The PDK used here is IHP SG13G2 with a modified .lib file: the timing, capacitance and power values were changed, while the .lef, .gds and wire RC files are unchanged. All results below are for the modified .lib, and differ from what the original PDK gives.

`src/rtl/demux_1to4_reg.sv`:
```
// demux_1to4_reg: write-side 1-to-4 demultiplexer into four holding registers.
// Each register has a valid flag. A clear sweep resets the registers one per
// cycle in the order a, b, c, d. While the sweep runs, busy is high and writes
// are refused. All outputs are taken directly from flops.
module demux_1to4_reg #(
  parameter int unsigned    WIDTH     = 4,
  parameter logic [31:0]    RESET_VAL = 32'd0
) (
  input  logic             clk,
  input  logic             reset,
  input  logic [WIDTH-1:0] in,
  input  logic [1:0]       sel,
  input  logic             wr_en,
  input  logic             clr,
  output logic [WIDTH-1:0] a,
  output logic [WIDTH-1:0] b,
  output logic [WIDTH-1:0] c,
  output logic [WIDTH-1:0] d,
  output logic [3:0]       valid,
  output logic             busy,
  output logic             wr_ready
);

  // Reset/clear value. It is zero-extended or truncated to the register width.
  localparam logic [WIDTH-1:0] L_RST = WIDTH'(RESET_VAL);

  typedef enum logic {
    S_IDLE  = 1'b0,
    S_CLEAR = 1'b1
  } state_t;

  state_t           r_state;
  logic [1:0]       r_idx;
  logic [WIDTH-1:0] r_reg [4];
  logic [3:0]       r_valid;
  logic             r_busy;

  // FSM with registered outputs. IDLE accepts clr (which has priority) or a
  // write. CLEAR wipes one register per edge and ignores every request.
  always_ff @(posedge clk or posedge reset) begin
    if (reset) begin
      r_state <= S_IDLE;
      r_idx   <= 2'd0;
      r_busy  <= 1'b0;
      r_valid <= 4'b0000;
      for (int i = 0; i < 4; i++) begin
        r_reg[i] <= L_RST;
      end
    end else begin
      case (r_state)
        S_IDLE: begin
          if (clr) begin
            r_state <= S_CLEAR;
            r_idx   <= 2'd0;
            r_busy  <= 1'b1;
          end else if (wr_en) begin
            r_reg[sel]   <= in;
            r_valid[sel] <= 1'b1;
          end
        end
        S_CLEAR: begin
          r_reg[r_idx]   <= L_RST;
          r_valid[r_idx] <= 1'b0;
          r_idx          <= r_idx + 2'd1;
          if (r_idx == 2'd3) begin
            r_state <= S_IDLE;
            r_busy  <= 1'b0;
          end
        end
        default: begin
          r_state <= S_IDLE;
          r_busy  <= 1'b0;
        end
      endcase
    end
  end

  assign a        = r_reg[0];
  assign b        = r_reg[1];
  assign c        = r_reg[2];
  assign d        = r_reg[3];
  assign valid    = r_valid;
  assign busy     = r_busy;
  assign wr_ready = ~r_busy;

endmodule

```
`config.mk`:
```
export PLATFORM = ihp-sg13g2
export DESIGN_NAME = demux_1to4_reg
export DESIGN_NICKNAME = d
export VERILOG_FILES = /design/src/rtl/demux_1to4_reg.sv
export SDC_FILE = /design/constraint.sdc
export NUM_CORES = 1
export LEC_CHECK = 0
export ABC_AREA = 0
export BUFFER_PORTS_ARGS = -buffer_cell sg13g2_buf_2
export CORE_AREA = 18 18 81 84
export CTS_CLUSTER_DIAMETER = 100
export DETAILED_ROUTE_END_ITERATION = 7
export DIE_AREA = 0 0 99 102
export LIB_FILES = /design/modified/sg13g2_stdcell_typ_1p20V_25C.lib
export PLACE_DENSITY = 0.8
export SYNTH_ARGS = -nofsm -noshare
export SYNTH_HDL_FRONTEND = slang
export SYNTH_SLANG_ARGS = --single-unit
```
`constraint.sdc`:
```
create_clock -name clk -period 1.55 [get_ports clk]
set_input_delay 0.2325 -clock clk [delete_from_list [all_inputs] [get_ports clk]]
set_output_delay 0.2325 -clock clk [all_outputs]
set_load 0.05 [all_outputs]
```
`ihp-sg13g2_excerpts/config.mk`:
```
# Excerpt of ihp-sg13g2/config.mk
# A value set with ?= is a default, which the design's own settings replace.
export DONT_USE_CELLS += \
sg13g2_lgcp_1 \
sg13g2_sighold \
sg13g2_slgcp_1 \
sg13g2_dfrbp_2
export IO_PLACER_V ?= Metal2
export IO_PLACER_H ?= Metal3
export CORE_MARGIN ?= 17.5
export PLACE_DENSITY ?= 0.65
export MIN_ROUTING_LAYER    ?= Metal2
export MAX_ROUTING_LAYER    ?= Metal5
```
`ihp-sg13g2_excerpts/tech.lef`:
```
# Excerpt of ihp-sg13g2/lef/sg13g2_tech.lef
LAYER Metal2
  TYPE ROUTING ;
  DIRECTION VERTICAL ;
  PITCH 0.48 ;
  WIDTH 0.20 ;
END Metal2
LAYER Metal3
  TYPE ROUTING ;
  DIRECTION HORIZONTAL ;
  PITCH 0.42 ;
  WIDTH 0.20 ;
END Metal3
LAYER Metal4
  TYPE ROUTING ;
  DIRECTION VERTICAL ;
  PITCH 0.48 ;
  WIDTH 0.20 ;
END Metal4
LAYER Metal5
  TYPE ROUTING ;
  DIRECTION HORIZONTAL ;
  PITCH 0.42 ;
  WIDTH 0.20 ;
END Metal5
# Excerpt of ihp-sg13g2/lef/sg13g2_stdcell.lef
SITE CoreSite
  CLASS CORE ;
  SIZE 0.48 BY 3.78 ;
END CoreSite
```
`ihp-sg13g2_excerpts/setRC.tcl`:
```
# Excerpt of ihp-sg13g2/setRC.tcl
# Resistance in kohm and capacitance in pF, per um of wire. Final timing uses extracted values instead.
set_layer_rc -layer Metal2 -resistance 2.53519E-03 -capacitance 1.69121E-04
set_layer_rc -layer Metal3 -resistance 1.54329E-03 -capacitance 1.82832E-04
set_layer_rc -layer Metal4 -resistance 6.31424E-04 -capacitance 1.66454E-04
set_layer_rc -layer Metal5 -resistance 6.84051E-04 -capacitance 8.57431E-05
set_wire_rc -signal -resistance 2.07259E-03 -capacitance 1.73072E-04
set_wire_rc -clock -resistance 2.48603E-03 -capacitance 1.44812E-04
```
`ihp-sg13g2_excerpts/modified/cells.lib`:
```
/* Modified .lib (not the original IHP SG13G2 values) */
/* An excerpt, not the whole library; the values are the modified ones that the flow read. It holds,
   for a selection of cell families, the type with the most instances after synthesis. Some cells of
   the worst setup path after layout are included. Some of that path's arcs have their delay table,
   with only the index points near the path's slews and loads. Further tables are examples, with
   their first few index points only. Other cells, attributes and tables are omitted. */
/* /design/modified/sg13g2_stdcell_typ_1p20V_25C.lib (modified) */
library (sg13g2_stdcell_typ_1p20V_25C) {
  delay_model : table_lookup;
  capacitive_load_unit (1,pf);
  leakage_power_unit : "1pW";
  time_unit : "1ns";
  voltage_unit : "1V";
  nom_voltage : 1.2;
  power_lut_template (POWER_7x7ds1) {
    variable_1 : input_transition_time;
    variable_2 : total_output_net_capacitance;
  }
  lu_table_template (TIMING_DELAY_7x7ds1) {
    variable_1 : input_net_transition;
    variable_2 : total_output_net_capacitance;
  }
  power_lut_template (passive_POWER_7x1ds1) {
    variable_1 : input_transition_time;
  }
  cell (sg13g2_a21oi_1) {
    area : 9.072;
    cell_leakage_power : 147.675;
    pin (Y) {
      direction : "output";
      function : "!((A1*A2)+B1)";
      timing () {
        related_pin : "A2";
        timing_sense : negative_unate;
        timing_type : combinational;
        cell_rise (TIMING_DELAY_7x7ds1) {
          index_1 ("0.3294, 0.6408, 1.263");
          index_2 ("0.001, 0.0234");
          values ( \
            "0.123584, 0.299523", \
            "0.151095, 0.37912", \
            "0.18239, 0.491574" \
          );
        }
      }
    }
    pin (A1) {
      direction : "input";
      capacitance : 0.00340573;
    }
    pin (A2) {
      direction : "input";
      capacitance : 0.00344592;
    }
    pin (B1) {
      direction : "input";
      capacitance : 0.00325247;
    }
  }
  cell (sg13g2_and2_1) {
    area : 9.072;
    cell_leakage_power : 129.353;
    pin (X) {
      direction : "output";
      function : "(A*B)";
      timing () {
        related_pin : "A";
        timing_sense : positive_unate;
        timing_type : combinational;
        cell_rise (TIMING_DELAY_7x7ds1) {
          index_1 ("0.0186, 0.0966");
          index_2 ("0.001, 0.0234");
          values ( \
            "0.053038, 0.108066", \
            "0.0787898, 0.134596" \
          );
        }
      }
      internal_power () {
        related_pin : "B";
        rise_power (POWER_7x7ds1) {
          index_1 ("0.0186, 0.0966");
          index_2 ("0.001, 0.0234");
          values ( \
            "0.00667488, 0.00701866", \
            "0.00646429, 0.00677204" \
          );
        }
      }
    }
    pin (A) {
      direction : "input";
      capacitance : 0.00277139;
    }
    pin (B) {
      direction : "input";
      capacitance : 0.00276437;
    }
  }
  cell (sg13g2_buf_2) {
    area : 9.072;
    pin (X) {
      direction : "output";
      function : "A";
      timing () {
        related_pin : "A";
        timing_sense : positive_unate;
        timing_type : combinational;
        cell_rise (TIMING_DELAY_7x7ds1) {
          index_1 ("0.0186, 0.0966, 0.174");
          index_2 ("0.001, 0.0468, 0.078");
          values ( \
            "0.0403692, 0.0908654, 0.122376", \
            "0.067326, 0.118601, 0.150077", \
            "0.0847678, 0.137109, 0.168633" \
          );
        }
      }
    }
    pin (A) {
      direction : "input";
      capacitance : 0.00272403;
    }
  }
  cell (sg13g2_buf_8) {
    area : 23.5872;
    cell_leakage_power : 678.836;
    pin (X) {
      direction : "output";
      function : "A";
    }
    pin (A) {
      direction : "input";
      capacitance : 0.00890841;
    }
  }
  cell (sg13g2_dfrbpq_1) {
    area : 48.9888;
    cell_leakage_power : 791.3;
    pin (Q) {
      direction : "output";
      function : "IQ";
      timing () {
        related_pin : "CLK";
        timing_sense : non_unate;
        timing_type : rising_edge;
        cell_rise (TIMING_DELAY_7x7ds1) {
          index_1 ("0.0186, 0.0966, 0.174");
          index_2 ("0.001, 0.0234, 0.039");
          values ( \
            "0.0953503, 0.135149, 0.161572", \
            "0.118269, 0.158418, 0.184912", \
            "0.133927, 0.174003, 0.200489" \
          );
        }
      }
    }
    pin (CLK) {
      direction : "input";
      capacitance : 0.00279738;
      internal_power () {
        rise_power (passive_POWER_7x1ds1) {
          index_1 ("0.0186, 0.0966");
          values ( \
            "0.00938978, 0.00906142" \
          );
        }
      }
    }
    pin (D) {
      direction : "input";
      capacitance : 0.00143382;
    }
    pin (RESET_B) {
      direction : "input";
      capacitance : 0.00513753;
    }
    ff (IQ,IQN) {
      clear : "RESET_B'";
      clocked_on : "CLK";
      next_state : "D";
    }
  }
  cell (sg13g2_inv_1) {
    area : 5.4432;
    cell_leakage_power : 73.7137;
    pin (Y) {
      direction : "output";
      function : "!(A)";
      timing () {
        related_pin : "A";
        timing_sense : negative_unate;
        timing_type : combinational;
        cell_rise (TIMING_DELAY_7x7ds1) {
          index_1 ("0.0186, 0.0966, 0.174");
          index_2 ("0.001, 0.0234");
          values ( \
            "0.0123388, 0.0509381", \
            "0.0239, 0.0764274", \
            "0.0296756, 0.096618" \
          );
        }
      }
    }
    pin (A) {
      direction : "input";
      capacitance : 0.00283878;
    }
  }
  cell (sg13g2_mux2_1) {
    area : 18.144;
    cell_leakage_power : 413.85;
    pin (X) {
      direction : "output";
      function : "(!S*A0)+(S*A1)";
      timing () {
        related_pin : "A0";
        timing_sense : positive_unate;
        timing_type : combinational;
        cell_rise (TIMING_DELAY_7x7ds1) {
          index_1 ("0.0186, 0.0966");
          index_2 ("0.001, 0.0234, 0.039");
          values ( \
            "0.0458799, 0.0868911, 0.112669", \
            "0.0665036, 0.107708, 0.133542" \
          );
        }
      }
      internal_power () {
        related_pin : "S";
        rise_power (POWER_7x7ds1) {
          index_1 ("0.0186, 0.0966, 0.174");
          index_2 ("0.001, 0.0234, 0.039");
          values ( \
            "0.00680758, 0.00709303, 0.00711365", \
            "0.00673907, 0.00701005, 0.00705385", \
            "0.00671567, 0.00693355, 0.00697975" \
          );
        }
      }
    }
    pin (A0) {
      direction : "input";
      capacitance : 0.00358691;
    }
    pin (A1) {
      direction : "input";
      capacitance : 0.00372115;
    }
    pin (S) {
      direction : "input";
      capacitance : 0.0065149;
    }
  }
  cell (sg13g2_nand3_1) {
    area : 9.072;
    cell_leakage_power : 78.4663;
    pin (Y) {
      direction : "output";
      function : "!(A*B*C)";
    }
    pin (A) {
      direction : "input";
      capacitance : 0.00357091;
    }
    pin (B) {
      direction : "input";
      capacitance : 0.00373177;
    }
    pin (C) {
      direction : "input";
      capacitance : 0.00369417;
    }
  }
  cell (sg13g2_nand4_1) {
    area : 10.8864;
    pin (Y) {
      direction : "output";
      function : "!(A*B*C*D)";
      timing () {
        related_pin : "D";
        timing_sense : negative_unate;
        timing_type : combinational;
        cell_fall (TIMING_DELAY_7x7ds1) {
          index_1 ("0.0186, 0.0966");
          index_2 ("0.0234, 0.039, 0.0648, 0.108");
          values ( \
            "0.253063, 0.371936, 0.567958, 0.89654", \
            "0.281285, 0.400508, 0.597323, 0.925755" \
          );
        }
      }
    }
    pin (A) {
      direction : "input";
      capacitance : 0.00356008;
    }
    pin (B) {
      direction : "input";
      capacitance : 0.00373282;
    }
    pin (C) {
      direction : "input";
      capacitance : 0.00375605;
    }
    pin (D) {
      direction : "input";
      capacitance : 0.00371918;
    }
  }
  cell (sg13g2_nor2_1) {
    area : 7.2576;
    cell_leakage_power : 105.313;
    pin (Y) {
      direction : "output";
      function : "!(A+B)";
    }
    pin (A) {
      direction : "input";
      capacitance : 0.00297987;
    }
    pin (B) {
      direction : "input";
      capacitance : 0.00286068;
    }
  }
  cell (sg13g2_nor2b_2) {
    area : 12.7008;
    pin (Y) {
      direction : "output";
      function : "!(A+!B_N)";
      timing () {
        related_pin : "B_N";
        timing_sense : positive_unate;
        timing_type : combinational;
        cell_rise (TIMING_DELAY_7x7ds1) {
          index_1 ("0.0186, 0.0966");
          index_2 ("0.001, 0.0468, 0.078");
          values ( \
            "0.0612747, 0.166906, 0.236948", \
            "0.0909355, 0.196659, 0.266924" \
          );
        }
      }
    }
    pin (A) {
      direction : "input";
      capacitance : 0.00555822;
    }
    pin (B_N) {
      direction : "input";
      capacitance : 0.00262686;
    }
  }
  cell (sg13g2_o21ai_1) {
    area : 9.072;
    cell_leakage_power : 220.354;
    pin (Y) {
      direction : "output";
      function : "!((A1+A2)*B1)";
      timing () {
        related_pin : "A1";
        timing_sense : negative_unate;
        timing_type : combinational;
        cell_rise (TIMING_DELAY_7x7ds1) {
          index_1 ("0.0186, 0.0966, 0.174");
          index_2 ("0.001, 0.0234, 0.039");
          values ( \
            "0.0655047, 0.219154, 0.324364", \
            "0.0934413, 0.250911, 0.356399", \
            "0.111606, 0.27809, 0.383963" \
          );
        }
      }
    }
    pin (A1) {
      direction : "input";
      capacitance : 0.00380985;
    }
    pin (A2) {
      direction : "input";
      capacitance : 0.00377488;
    }
    pin (B1) {
      direction : "input";
      capacitance : 0.00362688;
    }
  }
  cell (sg13g2_xor2_1) {
    area : 14.5152;
    cell_leakage_power : 171.88;
    pin (X) {
      direction : "output";
      function : "(A^B)";
      timing () {
        related_pin : "A";
        timing_sense : non_unate;
        timing_type : combinational;
        cell_rise (TIMING_DELAY_7x7ds1) {
          index_1 ("0.0186, 0.0966, 0.174");
          index_2 ("0.001, 0.0234");
          values ( \
            "0.0393466, 0.127747", \
            "0.0585175, 0.149924", \
            "0.0702495, 0.168592" \
          );
        }
      }
    }
    pin (A) {
      direction : "input";
      capacitance : 0.00568782;
    }
    pin (B) {
      direction : "input";
      capacitance : 0.00508425;
    }
  }
}
```
# results with the modified .lib
# Cells and area after synthesis, for the excerpt's cell types
[synth_cells_by_type]
columns = ["cell_type", "n", "total_area_um2"]
rows = [
  ["dfrbpq_1", 24, 1175.7],
  ["mux2_1", 16, 290.3],
  ["inv_1", 15, 81.6],
  ["and2_1", 13, 117.9],
  ["a21oi_1", 5, 45.4],
  ["nand3_1", 3, 27.2],
  ["nor2_1", 3, 21.8],
  ["buf_8", 2, 47.2],
  ["nor2b_2", 2, 25.4],
  ["buf_2", 2, 18.1],
  ["xor2_1", 1, 14.5],
  ["nand4_1", 1, 10.9],
  ["o21ai_1", 1, 9.1],
  ["other types (6)", 11, 139.6],
  ["all cells", 99, 2024.8],
]

# Slew, load and delay along the final worst setup path
# Loads are pin plus wire capacitance. Wire resistance can move a delay away from a plain table lookup.
[layout_launch]
kind = "input port to flip-flop"
input_arrival_ns = 0.2325
[layout_path_arcs]
columns = ["cell_type", "pins", "edges", "wire_delay_in_ns", "in_slew_ns", "fanout", "output_load_pF", "cell_delay_ns"]
rows = [
  ["buf_2", "A to X", "rise to rise", 0.0000, 0.0001, 1, 0.0041, 0.0374],
  ["nor2b_2", "B_N to Y", "rise to rise", 0.0000, 0.0142, 4, 0.0206, 0.1048],
  ["nand4_1", "D to Y", "rise to fall", 0.0003, 0.0777, 5, 0.0398, 0.3996],
  ["a21oi_1", "A2 to Y", "fall to rise", 0.0004, 0.4381, 1, 0.0025, 0.1461],
]
[layout_capture]
arrival_ns = 0.9210
required_time_ns = 1.6008
slack_ns = 0.6798

# results with the modified .lib
==> metrics.json <==
{
  "status": "finished clean",
  "yosys_register_bits": 24,
  "cap_violations": 0,
  "dpl-instance-area_sq_um": 2250,
  "clk_latency_worst_skew_pair_ns": 0.13,
  "port-buffer-count": 31,
  "metal4_wl_post_dr_microns": 17,
  "grt_setup_unrepaired": "no",
  "share_of_post_route_cells_with_drive_strength_above_1_pct": 28.4,
  "fill_cells": 222,
  "cts-resized-gates": 0,
  "tritoncts": "done",
  "post-route-worst-setup-slack_ns": 0.680,
  "core-area_sq_um": 4010,
  "cts_hold_repair.buffers": 0,
  "startpoint_type": "input port",
  "via_count": 769,
  "grt_start_max_net_pins": 9,
  "total_power_mw": 1.65,
  "synth.lib_cells_used.distinct": 19,
  "finalWirelength_mm": 3.45,
  "tap_cells": 0,
  "grt_remaining_overflow": 0,
  "stdcell_area_sq_um": 2290,
  "critPathArrivalTime_ns": 0.92,
  "die_height_microns": 102,
  "worst-endpoint-required_ns": 1.60,
  "h-tree-depth": 2,
  "netlist.top_cell.by_area": "sg13g2_dfrbpq_1",
  "reg2reg_slack_ns": 0.74,
  "wl_metal2_mm": 2.10,
  "postSynthAreaPerCell_sq_um": 20.5,
  "synth.cell_area_sq_um": 2020,
  "clock_tree.root_cell": "sg13g2_buf_2",
  "utilization_pct": 57.2,
  "total_die_area_sq_um": 10100,
  "clock_sinks": 24,
  "total_leakage_power_nw": 189,
  "grt_util_all_layers_pct": 4.95,
  "max_slew.worst_pin.slew_ns": 0.438,
  "synthesis.yosys.warnings": 1,
  "cts_setup_buffers": 0,
  "dp_worst_setup_slack_ns": 0.534,
  "floorplan.initialDensity_pct": 50.5,
  "tritoncts.num_buffers": 5,
  "worst_slew_margin_rel_pct": 82.5,
  "setup.worst_path.end_class": "flop",
  "post-route-drc-count": 0,
  "synthToLayoutAreaGrowth_pct": 13.3,
  "clk_transition_reported_paths_ns": 0.05,
  "design.portCount": 32,
  "chipWidth_microns": 99,
  "fmaxAchievable_ghz": 1.15,
  "final.setup.tns_ns": 0,
  "grt_pass1_vias": 810,
  "nets": 146,
  "wl_per_cell_microns": 25.7,
  "ant_nets": 0,
  "seq_area_frac_synth_pct": 58.1,
  "drt-pass1-iter-count": 4,
  "synth.top_cells.by_area": "sg13g2_dfrbpq_1, sg13g2_mux2_1, sg13g2_and2_1",
  "setup-violations-final": 0,
  "routed_via_density": 5.74,
  "row_count": 17,
  "timing_worst_setup_path_type": "input port to flop",
  "finalWorstPathRequiredPeriod_ns": 0.870,
  "metal3RoutedLength_mm": 1.34,
  "fanout_violations": 0,
  "worst_ir_drop_vdd_mv": 5.11,
  "min_period_over_period_pct": 56.1,
  "power_density_nw_per_um2": 719,
  "hold_class": "flop to flop",
  "global_route_wire_length_before_repair_mm": 5.21,
  "routabilityCongestion": 0.472,
  "cp_max_fo": 5,
  "timing.final.max_slew_violations": 0,
  "synth_top_area_share_pct": 58.1,
  "hold_vio_cnt_final": 0,
  "dr.first_iter.drc_count": 44,
  "clock_path_buffers": 2,
  "grt_antenna_before_repair": 0,
  "diodes": 0,
  "finClkSkew_ns": 0.00333,
  "dp.final_hpwl_mm": 2.75,
  "netlist_instances": 99,
  "syn_nets": 109
}
-- cell usage in the layout, fill, tap and decap left out --
master,n
sg13g2_nor2_1,3
sg13g2_nand3_1,3
sg13g2_buf_1,5
sg13g2_dfrbpq_1,24
sg13g2_a21o_1,2
sg13g2_mux2_1,16
sg13g2_inv_1,15
sg13g2_nand3b_1,2
sg13g2_nor2b_2,2
sg13g2_nand4_1,1
sg13g2_and4_1,1
sg13g2_buf_2,36
sg13g2_and3_1,1
sg13g2_a21oi_1,5
sg13g2_a22oi_1,3
sg13g2_xor2_1,1
sg13g2_and2_1,13
sg13g2_o21ai_1,1
-- layer usage --
| layer | vias to the layer above | global-route usage (%) | share of wire [%] |
|---|---|---|---|
| Metal4 | 0 | 0 | 0.49 |
| Metal2 | 354 | 13.4 | 61 |
| Metal1 | 411 | - | - |
| Metal3 | 4 | 7.10 | 39 |
| Metal5 | - | 0 | 0 |
-- through the flow --
stage | hold slack, ns | cells
final | 0.194 | 134
after global routing | 0.204 | 134
after CTS | 0.193 | 134
after detailed placement | 0.186 | 129
after global placement | 0.183 | 129
after floorplan | 0.217 | 99
-- registers in the layout, summed over array words and instances, names as in the netlist --
register and count:
a 4, b 4, busy 1, c 4, d 4, r_idx 2
r_state 1, valid 4
-- synthesized netlist by cell type (all sizes together) --
library cell	count
a21oi	5
nand3b	2
inv	15
buf	6
a22oi	3
and4	1
o21ai	1
nand3	3
nand4	1
and3	1
xor2	1
a21o	2
nor2	3
dfrbpq	24
nor2b	2
and2	13
mux2	16
-- cell families (layout without fill, tap and decap cells) --
| family | count (synthesis) | in the layout | share of synthesized area (%) |
|---|---|---|---|
| compound gates | 11 | 11 | 5.55 |
| xor+xnor | 1 | 1 | 0.717 |
| buf+inv | 21 | 56 | 8.69 |
| flops | 24 | 24 | 58.1 |
| mux | 16 | 16 | 14.3 |
| simple gates | 26 | 26 | 12.6 |
-- final cells by class --
class	count	area [sq um]	share of cell area (%)
clock buffer	5	45.4	1.98
multi-input combinational	54	673	29.4
timing repair buffer	36	318	13.8
sequential	24	1180	51.3
inverter	15	81.6	3.56
-- worst paths after layout --
path	start	cells after the start	endpoint
min in group asynchronous	reset	2	c[2]
max in group asynchronous	reset	4	b[2]
setup / recovery	wr_en	4	valid[3]
hold reg to reg	valid[3]	2	valid[3]
hold / removal	valid[3]	2	valid[3]
setup reg to reg	r_state	3	valid[3]
-- critical path: stages --
cell and delay [ns]:
sg13g2_buf_2 0.04, sg13g2_nor2b_2 0.10, sg13g2_nand4_1 0.40, sg13g2_a21oi_1 0.15
-- where the power goes --
part	switching (mW)	total (mW)	internal (mW)
clock	0.115	0.158	0.0422
sequential	0.0721	0.963	0.891
combinational	0.391	0.528	0.137
Note: power is estimated with default switching activity, not from simulation.
